<file path="src/rtl/pipeline_fifo_buffer_pkg.sv">
// Shared types for the pipeline FIFO buffer: one decoded handshake operation per cycle.
package pipeline_fifo_buffer_pkg;

    typedef enum logic [1:0] {
        OP_IDLE     = 2'b00,
        OP_PUSH     = 2'b01,
        OP_POP      = 2'b10,
        OP_PUSH_POP = 2'b11
    } op_t;

    function automatic op_t decode_op(input logic wr, input logic rd);
        return op_t'({rd, wr});
    endfunction

endpackage

</file>
<file path="src/rtl/pipeline_fifo_buffer_pointer_wrap_counter.sv">
// Modulo-N index counter; wraps MODULO-1 -> 0 explicitly so MODULO need not be a power of 2.
module pointer_wrap_counter #(
    parameter int WIDTH  = 2,
    parameter int MODULO = 4
) (
    input  logic             clock,
    input  logic             clear,
    input  logic             increment,
    output logic [WIDTH-1:0] value
);

    localparam logic [WIDTH-1:0] LAST = WIDTH'(MODULO - 1);

    always_ff @(posedge clock) begin
        if (clear) begin
            value <= '0;
        end else if (increment) begin
            value <= (value == LAST) ? '0 : value + WIDTH'(1);
        end
    end

endmodule

</file>
<file path="src/rtl/pipeline_fifo_buffer_register.sv">
// Loadable register with synchronous active-high clear to zero.
module clear_register #(
    parameter int WIDTH = 1
) (
    input  logic             clock,
    input  logic             clear,
    input  logic             load,
    input  logic [WIDTH-1:0] d,
    output logic [WIDTH-1:0] q
);

    // NOTE: sequential state uses non-blocking assignments so every register samples pre-edge values.
    always_ff @(posedge clock) begin
        if (clear) begin
            q <= '0;
        end else if (load) begin
            q <= d;
        end
    end

endmodule

</file>
<file path="src/rtl/pipeline_fifo_buffer.sv">
// DEPTH-entry ready/valid FIFO, 1 word/cycle, no input->output combinational path,
// optional circular mode where a write into a full buffer replaces the oldest word.
module pipeline_fifo_buffer
    import pipeline_fifo_buffer_pkg::*;
#(
    parameter int WORD_WIDTH      = 8,
    parameter int DEPTH           = 4,
    parameter int CIRCULAR_BUFFER = 0
) (
    input  logic                         clock,
    input  logic                         clear,
    input  logic                         input_valid,
    output logic                         input_ready,
    input  logic [WORD_WIDTH-1:0]        input_data,
    output logic                         output_valid,
    input  logic                         output_ready,
    output logic [WORD_WIDTH-1:0]        output_data,
    output logic [$clog2(DEPTH+1)-1:0]   occupancy,
    output logic                         dropped
);

    localparam int ADDR_WIDTH  = $clog2(DEPTH);
    localparam int COUNT_WIDTH = $clog2(DEPTH + 1);
    localparam logic [COUNT_WIDTH-1:0] FULL_COUNT = COUNT_WIDTH'(DEPTH);

    logic [WORD_WIDTH-1:0]  storage [DEPTH];
    logic [DEPTH-1:0]       entry_load;
    logic [ADDR_WIDTH-1:0]  read_ptr;
    logic [ADDR_WIDTH-1:0]  write_ptr;
    logic [COUNT_WIDTH-1:0] count;
    logic [COUNT_WIDTH-1:0] count_next;
    logic                   count_load;
    logic                   read_advance;
    logic                   write_advance;
    logic                   drop_next;
    logic                   wr;
    logic                   rd;

    // NOTE: storage entries are cleared too, so output_data is a defined 0 after clear rather than stale data.
    for (genvar i = 0; i < DEPTH; i++) begin : g_entry
        clear_register #(.WIDTH(WORD_WIDTH)) u_entry (
            .clock (clock),
            .clear (clear),
            .load  (entry_load[i]),
            .d     (input_data),
            .q     (storage[i])
        );
    end

    clear_register #(.WIDTH(COUNT_WIDTH)) u_count (
        .clock (clock),
        .clear (clear),
        .load  (count_load),
        .d     (count_next),
        .q     (count)
    );

    clear_register #(.WIDTH(1)) u_dropped (
        .clock (clock),
        .clear (clear),
        .load  (1'b1),
        .d     (drop_next),
        .q     (dropped)
    );

    pointer_wrap_counter #(.WIDTH(ADDR_WIDTH), .MODULO(DEPTH)) u_read_ptr (
        .clock     (clock),
        .clear     (clear),
        .increment (read_advance),
        .value     (read_ptr)
    );

    pointer_wrap_counter #(.WIDTH(ADDR_WIDTH), .MODULO(DEPTH)) u_write_ptr (
        .clock     (clock),
        .clear     (clear),
        .increment (write_advance),
        .value     (write_ptr)
    );

    // Handshake flags come only from registered count, keeping both sides timing-isolated.
    assign input_ready  = (count != FULL_COUNT) || (CIRCULAR_BUFFER != 0);
    assign output_valid = (count != '0);
    assign wr           = input_valid & input_ready;
    assign rd           = output_valid & output_ready;
    assign output_data  = storage[read_ptr];
    assign occupancy    = count;

    // NOTE: every combinational output gets a default first, so no path can infer a latch.
    always_comb begin
        entry_load    = '0;
        count_load    = 1'b0;
        count_next    = count;
        read_advance  = 1'b0;
        write_advance = 1'b0;
        drop_next     = 1'b0;
        unique case (decode_op(wr, rd))
            OP_IDLE: ;
            OP_PUSH: begin
                entry_load[write_ptr] = 1'b1;
                write_advance         = 1'b1;
                if (count == FULL_COUNT) begin
                    // Circular overwrite: write_ptr == read_ptr, so the oldest word is retired.
                    read_advance = 1'b1;
                    drop_next    = 1'b1;
                end else begin
                    count_load = 1'b1;
                    count_next = count + COUNT_WIDTH'(1);
                end
            end
            OP_POP: begin
                read_advance = 1'b1;
                count_load   = 1'b1;
                count_next   = count - COUNT_WIDTH'(1);
            end
            OP_PUSH_POP: begin
                entry_load[write_ptr] = 1'b1;
                write_advance         = 1'b1;
                read_advance          = 1'b1;
            end
        endcase
    end

endmodule
</file>
<file path="config.mk">
export PLATFORM = asap7
export DESIGN_NAME = pipeline_fifo_buffer
export DESIGN_NICKNAME = d
export VERILOG_FILES = /design/src/rtl/pipeline_fifo_buffer_pkg.sv /design/src/rtl/pipeline_fifo_buffer_pointer_wrap_counter.sv /design/src/rtl/pipeline_fifo_buffer_register.sv /design/src/rtl/pipeline_fifo_buffer.sv
export SDC_FILE = /design/constraint.sdc
export NUM_CORES = 1
export LEC_CHECK = 0
export ABC_AREA = 1
export BUFFER_PORTS_ARGS = -buffer_cell BUFx2_ASAP7_75t_R
export CORE_UTILIZATION = 30
export CORNER = BC
export DETAILED_ROUTE_END_ITERATION = 12
export GPL_ROUTABILITY_DRIVEN = 0
export GPL_TIMING_DRIVEN = 1
export SKIP_CTS_REPAIR_TIMING = 1
export SYNTH_ARGS = -nofsm -noshare
export SYNTH_HDL_FRONTEND = slang
export SYNTH_SLANG_ARGS = --single-unit
</file>
<file path="constraint.sdc">
# times in ps, capacitances in fF
create_clock -name clock -period 210 [get_ports clock]
set_input_delay 10.5 -clock clock [delete_from_list [all_inputs] [get_ports clock]]
set_output_delay 10.5 -clock clock [all_outputs]
set_load 0.5 [all_outputs]
</file>
==> impl_metrics.ini, run 1 <==
[critical_path]
crit_type = reg -> reg
worst_setup_path_end_kind = flip-flop
crit_family = compound AO/OA/AOI/OAI gates
cp.arrival_ps = 225
worstPathMaxFanout = 9
cp_slowest_stage_delay_ps = 53
cp.required_ps = 239
slowest_stage = DFFHQNx1
startpoint_type = flip-flop
path_cells = NAND2x2, OAI21x1, NOR2x2, BUFx3, AO21x1, AOI21x1
worst-path-buf-inv = 1

[clocking]
clkLatencyLatePin_ps = 40
clk_pin_slew_ps = 27
clk_path_buf_depth = 2
cts_root_buffer = BUFx2
cts_tree = done
cts_buffers = 5
cts_max_level = 2
cts_sinks = 40

[floorplan]
rows = 37
die-height_um = 12.08
start_util_pct = 30.37
dieArea_um2 = 145.9
fp.dieW_um = 12.08
core_area_um2 = 100.3
io_pins = 26

[timing]
period_share_pct = 93.29
worst_pin_slew_ps = 87.77
hold_slack_ps = 4.772
skew_ps = 3.339
report.final.setup_viol = 0
relSlewSlack_pct = 72.57
fin_crit_ps = 195.9
setup_ws_ps = 14.09
fmax_mhz = 5105
rsz0062_at_grt = false
slew_violations = 0
fin_tns_setup_ps = 0
hold_viol_final = 0

[global_routing]
grt_use_total_pct = 4.803
grt_max_degree = 22
grt_pass1_wl_um = 906
first_global_vias = 1916
grt_overflow = 0

[synth]
ys_seq_area_share_pct = 38.28
async_flop_share_pct = 0
post_synth.cell_area_avg_um2 = 0.1209
synth_seq_cells = 40
yosysTopAreaCellShare_pct = 38.28
synth_cell_types = 20
synthesis.nets = 264
synth_flop_cell = DFFHQNx1
synth_warnings = 1
netlist_area_um2 = 30.47
synth.area.top_cells = DFFHQNx1 (38%), AOI21x1 (13%), AO21x1 (12%), OA21x2 (8.4%), NAND2x1 (7.5%)
yosys.area.top_type = DFFHQNx1
syn-instance-count = 252

[layout]
syn_to_final_growth_pct = 18.76
final_common_cell = BUFx2
final_cell_mix = BUFx2 (48), INVx1 (43), AO21x1 (43), DFFHQNx1 (40), AOI21x1 (34)
diodes = 0
drive_above_1_share_pct = 31.77
fillers = 521
nNetsFinal = 311

[pwr]
p_total_uw = 839.4
power_density_mw_per_mm2 = 23200
irDropWorstVdd_mv = 7.719
p_leak_nw = 20.67

[placed_design]
place_ws_ps = 17.12
io_buffer_count = 25
dpl.hpwl_um = 388.1

[drt]
vias = 2169
dr.first_iter.drc_count = 18
m3_length_um = 279
wl_m2_um = 247
wl_per_cell_um = 1.536
drt_first_pass_iters = 4
vias_per_cell = 5.815
drc = 0
wirelength_um = 573
m4_length_um = 24
drt.antenna.violating_nets = 0

[worst_hold_path]
min_path_type = in -> reg

[flow_run]
maxCapViolCount = 0

[outcome]
status = finished clean
==> cell families after synthesis <==
kind of cell    count (synthesis)  share of synthesized area [%]
compound gates                106                          35.26
simple gates                   46                          14.83
xor+xnor                        2                          1.053
flops                          40                          38.28
other cells                     1                         0.1435
buf+inv                        57                          10.43
==> synth_stat cells, types with 2 or more instances <==
library cell	count
NAND2x2	2
NAND2x1	26
OAI21x1	4
BUFx2	7
INVx1	44
NOR3x1	2
XOR2x2	2
AND3x1	3
NOR2x1	8
DFFHQNx1	40
NOR2x2	4
AOI21x1	34
OA21x2	25
AO21x1	43
BUFx6f	3
==> worst paths after layout <==
check,from,end,slack (ps),depth (start not counted)
hold / removal,clear,g_entry[3].u_entry.q[0],5,3
hold reg to reg,g_entry[3].u_entry.q[4],g_entry[3].u_entry.q[4],46,2
setup / recovery,u_count.q[0],g_entry[3].u_entry.q[5],14,6
setup reg to reg,u_count.q[0],g_entry[3].u_entry.q[5],14,6
==> power breakdown <==
| part | leakage, nW | switching, mW | internal [mW] |
|---|---|---|---|
| clock | 0.391 | 0.0943 | 0.0551 |
| combinational | 13.8 | 0.177 | 0.162 |
| sequential | 6.51 | 0.0230 | 0.327 |
| total | 20.7 | 0.295 | 0.545 |
==> final cells by class <==
| class | instances | area (um2) | share of cell area (%) |
|---|---|---|---|
| Clock buffer | 7 | 0.5978 | 1.652 |
| Timing Repair Buffer | 52 | 4.097 | 11.32 |
| Tap cell | 74 | 2.158 | 5.963 |
| Tie cell | 1 | 0.04374 | 0.1209 |
| Sequential cell | 40 | 11.66 | 32.23 |
| Inverter | 45 | 2.041 | 5.641 |
| Multi-Input combinational cell | 154 | 15.59 | 43.07 |
==> stage by stage <==
step / std cells / instance area (um2) / util [%]
2_1_floorplan: 252 / 30.47 / -
3_3_place_gp: 348 / 34.26 / 34.15
3_5_place_dp: 348 / 34.26 / 34.15
4_1_cts: 355 / 34.86 / 34.74
5_1_grt: 373 / 36.19 / 36.07
6_report: 373 / 36.19 / 36.07
==> flip-flops by register name, summed over array words and instances (netlist names) <==
| name | flops |
|---|---|
| u_dropped.q | 1 |
| g_entry.u_entry.q | 32 |
| u_count.q | 3 |
| u_write_ptr.value | 2 |
| u_read_ptr.value | 2 |
==> tightest hold or removal path: cells and delay by family <==
family | cells | cell delay, ps
AOI/OAI and AO/OA | 1 | 9
buffers and inverters | 2 | 36
==> routing by layer <==
layer | global-route usage [%] | vias to the layer above | share of wire (%)
M7 | 0 | - | 0
M3 | 9.384 | 62 | 49
M6 | 0 | 0 | 0
M5 | 1.873 | 0 | 3.7
M1 | - | 900 | -
M2 | 11.04 | 1181 | 43
M4 | 1.189 | 26 | 4.2
(Power assumes the default switching activity.)
==> inputs of run 2 (changes only) <==
--- a/config.mk
+++ b/config.mk
@@ -12,6 +12,7 @@
 export DETAILED_ROUTE_END_ITERATION = 12
 export GPL_ROUTABILITY_DRIVEN = 0
 export GPL_TIMING_DRIVEN = 1
+export REMOVE_ABC_BUFFERS = 1
 export SKIP_CTS_REPAIR_TIMING = 1
 export SYNTH_ARGS = -nofsm -noshare
 export SYNTH_HDL_FRONTEND = slang
==> impl_metrics.ini, run 2 (same netlist as run 1, synthesis figures left out) <==
[critical_path]
crit_end = g_entry[3].u_entry.q[5]
path_cells = NAND2x2, OAI21x1, NOR2x2, NAND2x2, INVx5, NAND2x1, AOI21x1
cp_slowest_stage_delay_ps = 52
worstPathMaxFanout = 10
crit_type = reg -> reg
worstRegToRegCells = 7
slowest_stage = DFFHQNx1
startpoint_type = flip-flop
regToRegSetupSlack_ps = 17
cp.required_ps = 239
worst_setup_path_end_kind = flip-flop
crit_top_cell = NAND2x2
r2r_start = u_count.q[0]
cp.arrival_ps = 222
worstSetupStartpoint = u_count.q[0]
reg2reg_to = g_entry[3].u_entry.q[5]

[pwr]
p_seq_share_pct = 38.9
p_comb_share_pct = 37.4
irDropWorstVdd_mv = 5.300
switching_power_uw = 299.2
power_density_mw_per_mm2 = 24780
switching_share_pct = 33.27
clockPowerShare_pct = 23.7
p_int_uw = 600.2
p_leak_nw = 20.78

[layout]
regMostFlops = g_entry.u_entry.q
fillers = 533
final_common_cell = BUFx2
fin_area_um2 = 36.29
top_regs = g_entry.u_entry.q x32, u_count.q x3
final_cell_mix = BUFx2 (49), INVx1 (43), AO21x1 (43), DFFHQNx1 (40), AOI21x1 (34)
regArea_um2 = 11.66
largest_register_ffs = 32
fin_util_pct = 36.17
diodes = 0
multi_input_area_um2 = 15.59
nNetsFinal = 309
syn_to_final_growth_pct = 19.09
drive_above_1_share_pct = 31.54

[drt]
vias = 2094
drt.antenna.violating_nets = 0
m3_length_um = 261
wl_m2_um = 245
dr.first_iter.drc_count = 32
wl_per_cell_um = 1.470
wirelength_um = 547
vias_per_cell = 5.629
drt_first_pass_iters = 4
drc = 0
m4_length_um = 30

[clocking]
cts_max_level = 2
clk_path_buf_depth = 2
cts_tree = done
cts_sinks = 40
clkLatencyLatePin_ps = 39
cts_buffers = 5
clk_pin_slew_ps = 27
cts_root_buffer = BUFx2

[worst_hold_path]
min_path_type = in -> reg
min_from = clear

[floorplan]
io_pins = 26
die-height_um = 12.08
start_util_pct = 30.37
core_area_um2 = 100.3
rows = 37
fp.dieW_um = 12.08
dieArea_um2 = 145.9

[placed_design]
placed_area_um2 = 33.97
dpl.hpwl_um = 384.2
io_buffer_count = 25
place_ws_ps = 16.87

[timing]
rsz0062_at_grt = false
hold_slack_ps = 6.237
worst_pin_slew_ps = 73.43
setup_ws_ps = 17.17
slew_violations = 0
skew_ps = 3.089
hold_viol_final = 0
fmax_mhz = 5186
period_share_pct = 91.82
report.final.setup_viol = 0
fin_tns_setup_ps = 0
relSlewSlack_pct = 77.05
fin_crit_ps = 192.8

[global_routing]
grt_overflow = 0
first_global_vias = 1930
grt_max_degree = 19
grt_pass1_wl_um = 890
grt_use_total_pct = 4.685

[flow_run]
maxCapViolCount = 0

[outcome]
status = finished clean
-- run 2: cell count changes in the layout (fill, tap and decap cells not counted) --
cell / previous run / this run
BUFx6f: 3 / 1
BUFx2: 48 / 49
BUFx24: 0 / 1
BUFx4f: 2 / 1
-- run 2: how the worst min path moves through the flow --
stage	to	slack [ps]	cells after the start
finish	g_entry[3].u_entry.q[0]	6	3
global route	g_entry[3].u_entry.q[0]	7	3
CTS	g_entry[3].u_entry.q[3]	-16	3
detailed placement	g_entry[3].u_entry.q[3]	30	3
global placement	g_entry[3].u_entry.q[3]	30	3
floorplan	g_entry[3].u_entry.q[0]	5	1
-- run 2: power by group through the flow --
stage / logic, mW / registers (mW) / clock network (mW)
2_1_floorplan: 0.234 / 0.370 / 0
3_3_place_gp: 0.332 / 0.361 / 0
3_5_place_dp: 0.332 / 0.362 / 0
4_1_cts: 0.333 / 0.350 / 0.215
5_1_grt: 0.354 / 0.353 / 0.222
6_report: 0.336 / 0.350 / 0.213
-- run 2: per-stage QoR --
stage          power, mW  std cells
2_1_floorplan     0.6043        240
3_3_place_gp      0.6926        346
3_5_place_dp      0.6937        346
4_1_cts           0.8985        354
5_1_grt           0.9290        372
6_report          0.8993        372
-- run 2: worst max-delay path: cells and delay by family (launching register included) --
kind | cells | cell delay, ps
flops | 1 | 52
buf+inv | 1 | 13
simple gates | 4 | 74
compound gates | 2 | 40
-- run 2: cell type report --
class	instances	share of cell area, %
inverters	45	5.625
tie cells	1	0.1205
flip-flops and latches	40	32.14
repair buffers	50	10.49
well taps	74	5.946
multi-input cells	154	42.95
clock buffers	8	2.732
-- run 2: routing by layer --
layer / up-vias / share of wire, % / global-route usage (%)
M6: 0 / 0 / 0
M4: 18 / 5.5 / 1.783
M1: 897 / - / -
M7: - / 0 / 0
M3: 55 / 48 / 9.095
M2: 1124 / 45 / 10.88
M5: 0 / 2.0 / 1.146
==> inputs of run 3 (changes only) <==
--- a/config.mk
+++ b/config.mk
@@ -12,7 +12,6 @@
 export DETAILED_ROUTE_END_ITERATION = 12
 export GPL_ROUTABILITY_DRIVEN = 0
 export GPL_TIMING_DRIVEN = 1
-export REMOVE_ABC_BUFFERS = 1
 export SKIP_CTS_REPAIR_TIMING = 1
 export SYNTH_ARGS = -nofsm -noshare
 export SYNTH_HDL_FRONTEND = slang
==> constraint.sdc (replaced) <==
# times in ps, capacitances in fF
create_clock -name clock -period 250 [get_ports clock]
set_input_delay 12.5 -clock clock [delete_from_list [all_inputs] [get_ports clock]]
set_output_delay 12.5 -clock clock [all_outputs]
set_load 0.5 [all_outputs]
==> impl_metrics.ini, run 3 (same netlist as run 1, synthesis figures left out) <==
[layout]
fin_util_pct = 35.64
top_regs = g_entry.u_entry.q x32, u_count.q x3
final_common_cell = BUFx2
diodes = 0
largest_register_ffs = 32
final_cell_mix = BUFx2 (52), INVx1 (44), AO21x1 (43), DFFHQNx1 (40), AOI21x1 (34)
regMostFlops = g_entry.u_entry.q
fillers = 530
fin_area_um2 = 35.76
drive_above_1_share_pct = 30.98
nNetsFinal = 309
syn_to_final_growth_pct = 17.37

[critical_path]
worst_setup_path_end_kind = output port
cp.required_ps = 238
worstPathMaxFanout = 10
worstSetupStartpoint = u_read_ptr.value[1]
cp.arrival_ps = 208
reg2reg_to = g_entry[3].u_entry.q[5]
worstRegToRegCells = 8
r2r_start = u_count.q[0]
path_cells = INVx1, AO21x1, AO21x1, NAND2x1, BUFx2
crit_top_cell = AO21x1
crit_type = reg -> out
startpoint_type = flip-flop
slowest_stage = DFFHQNx1
regToRegSetupSlack_ps = 31
cp_slowest_stage_delay_ps = 61

[floorplan]
die-height_um = 12.08
io_pins = 26
dieArea_um2 = 145.9
core_area_um2 = 100.3
fp.dieW_um = 12.08
start_util_pct = 30.37
rows = 37

[global_routing]
grt_use_total_pct = 4.909
grt_max_degree = 19
grt_pass1_wl_um = 938
first_global_vias = 2002
grt_overflow = 0

[placed_design]
io_buffer_count = 25
dpl.hpwl_um = 400.9
placed_area_um2 = 33.56

[timing]
worst_pin_slew_ps = 95.45
skew_ps = 3.595
fmax_mhz = 4542
relSlewSlack_pct = 70.17
fin_crit_ps = 220.2
slew_violations = 0
rsz0062_at_grt = false
hold_viol_final = 0
report.final.setup_viol = 0
fin_tns_setup_ps = 0
period_share_pct = 88.07

[clocking]
clk_path_buf_depth = 2
cts_max_level = 2
cts_buffers = 5
cts_root_buffer = BUFx2
cts_tree = done
cts_sinks = 40
clkLatencyLatePin_ps = 40
clk_pin_slew_ps = 27

[worst_hold_path]
min_from = clear
hold_depth = 3
min_path_type = in -> reg
min_to = g_entry[3].u_entry.q[2]

[drt]
drc = 0
wl_per_cell_um = 1.574
vias_per_cell = 5.782
dr.first_iter.drc_count = 24
drt_first_pass_iters = 3
drt.antenna.violating_nets = 0
wirelength_um = 584
vias = 2145

[outcome]
status = finished clean

[pwr]
power_density_mw_per_mm2 = 19530
p_leak_nw = 20.26
irDropWorstVdd_mv = 6.222

[flow_run]
maxCapViolCount = 0
## run 3: per-stage QoR
| step | setup slack [ps] | total power [mW] | std cells | hold slack (ps) |
|---|---|---|---|---|
| after floorplan | 56.22 | 0.5242 | 252 | 17.19 |
| after global placement | 45.52 | 0.5796 | 342 | 32.53 |
| after detailed placement | 42.98 | 0.5801 | 342 | 32.46 |
| after CTS | 28.91 | 0.6995 | 349 | -12.44 |
| after global routing | 14.74 | 0.7261 | 371 | 6.295 |
| final | 29.83 | 0.6986 | 371 | 8.124 |
## run 3: worst max path at each step
stage	slack, ps	depth (start not counted)	to
after floorplan	56	6	g_entry[2].u_entry.q[6]
after global routing	15	5	output_data[2]
after global placement	46	7	g_entry[3].u_entry.q[7]
after detailed placement	43	7	g_entry[3].u_entry.q[6]
after CTS	29	5	output_data[3]
final	30	5	output_data[1]
## run 3: final cells by class
class / instances / area (um2) / share of cell area, %
clock buffers: 7 / 0.5978 / 1.671
multi-input cells: 154 / 15.59 / 43.58
flip-flops and latches: 40 / 11.66 / 32.61
inverters: 45 / 2.027 / 5.667
repair buffers: 50 / 3.689 / 10.31
tie cells: 1 / 0.04374 / 0.1223
well taps: 74 / 2.158 / 6.033
## run 3: layer usage
metal	wire [um]	vias to the layer above	share of wire (%)	global-route usage, %
M1	-	896	-	-
M2	248	1158	42	11.25
M3	285	69	49	9.694
M4	30	22	5.1	1.351
M5	21	0	3.6	1.649
M6	0	0	0	0
M7	0	-	0	0
## run 3: critical path, delay by kind of cell (launching register included)
family                 cells  cell delay (ps)
buffers and inverters      2               53
and+or+nand+nor            1               11
DFF                        1               61
AOI/OAI and AO/OA          2               41
## run 3: report_power, final
part	internal (mW)	switching [mW]
logic	0.131	0.147
clock network	0.0463	0.0788
registers	0.275	0.0206
total	0.452	0.246
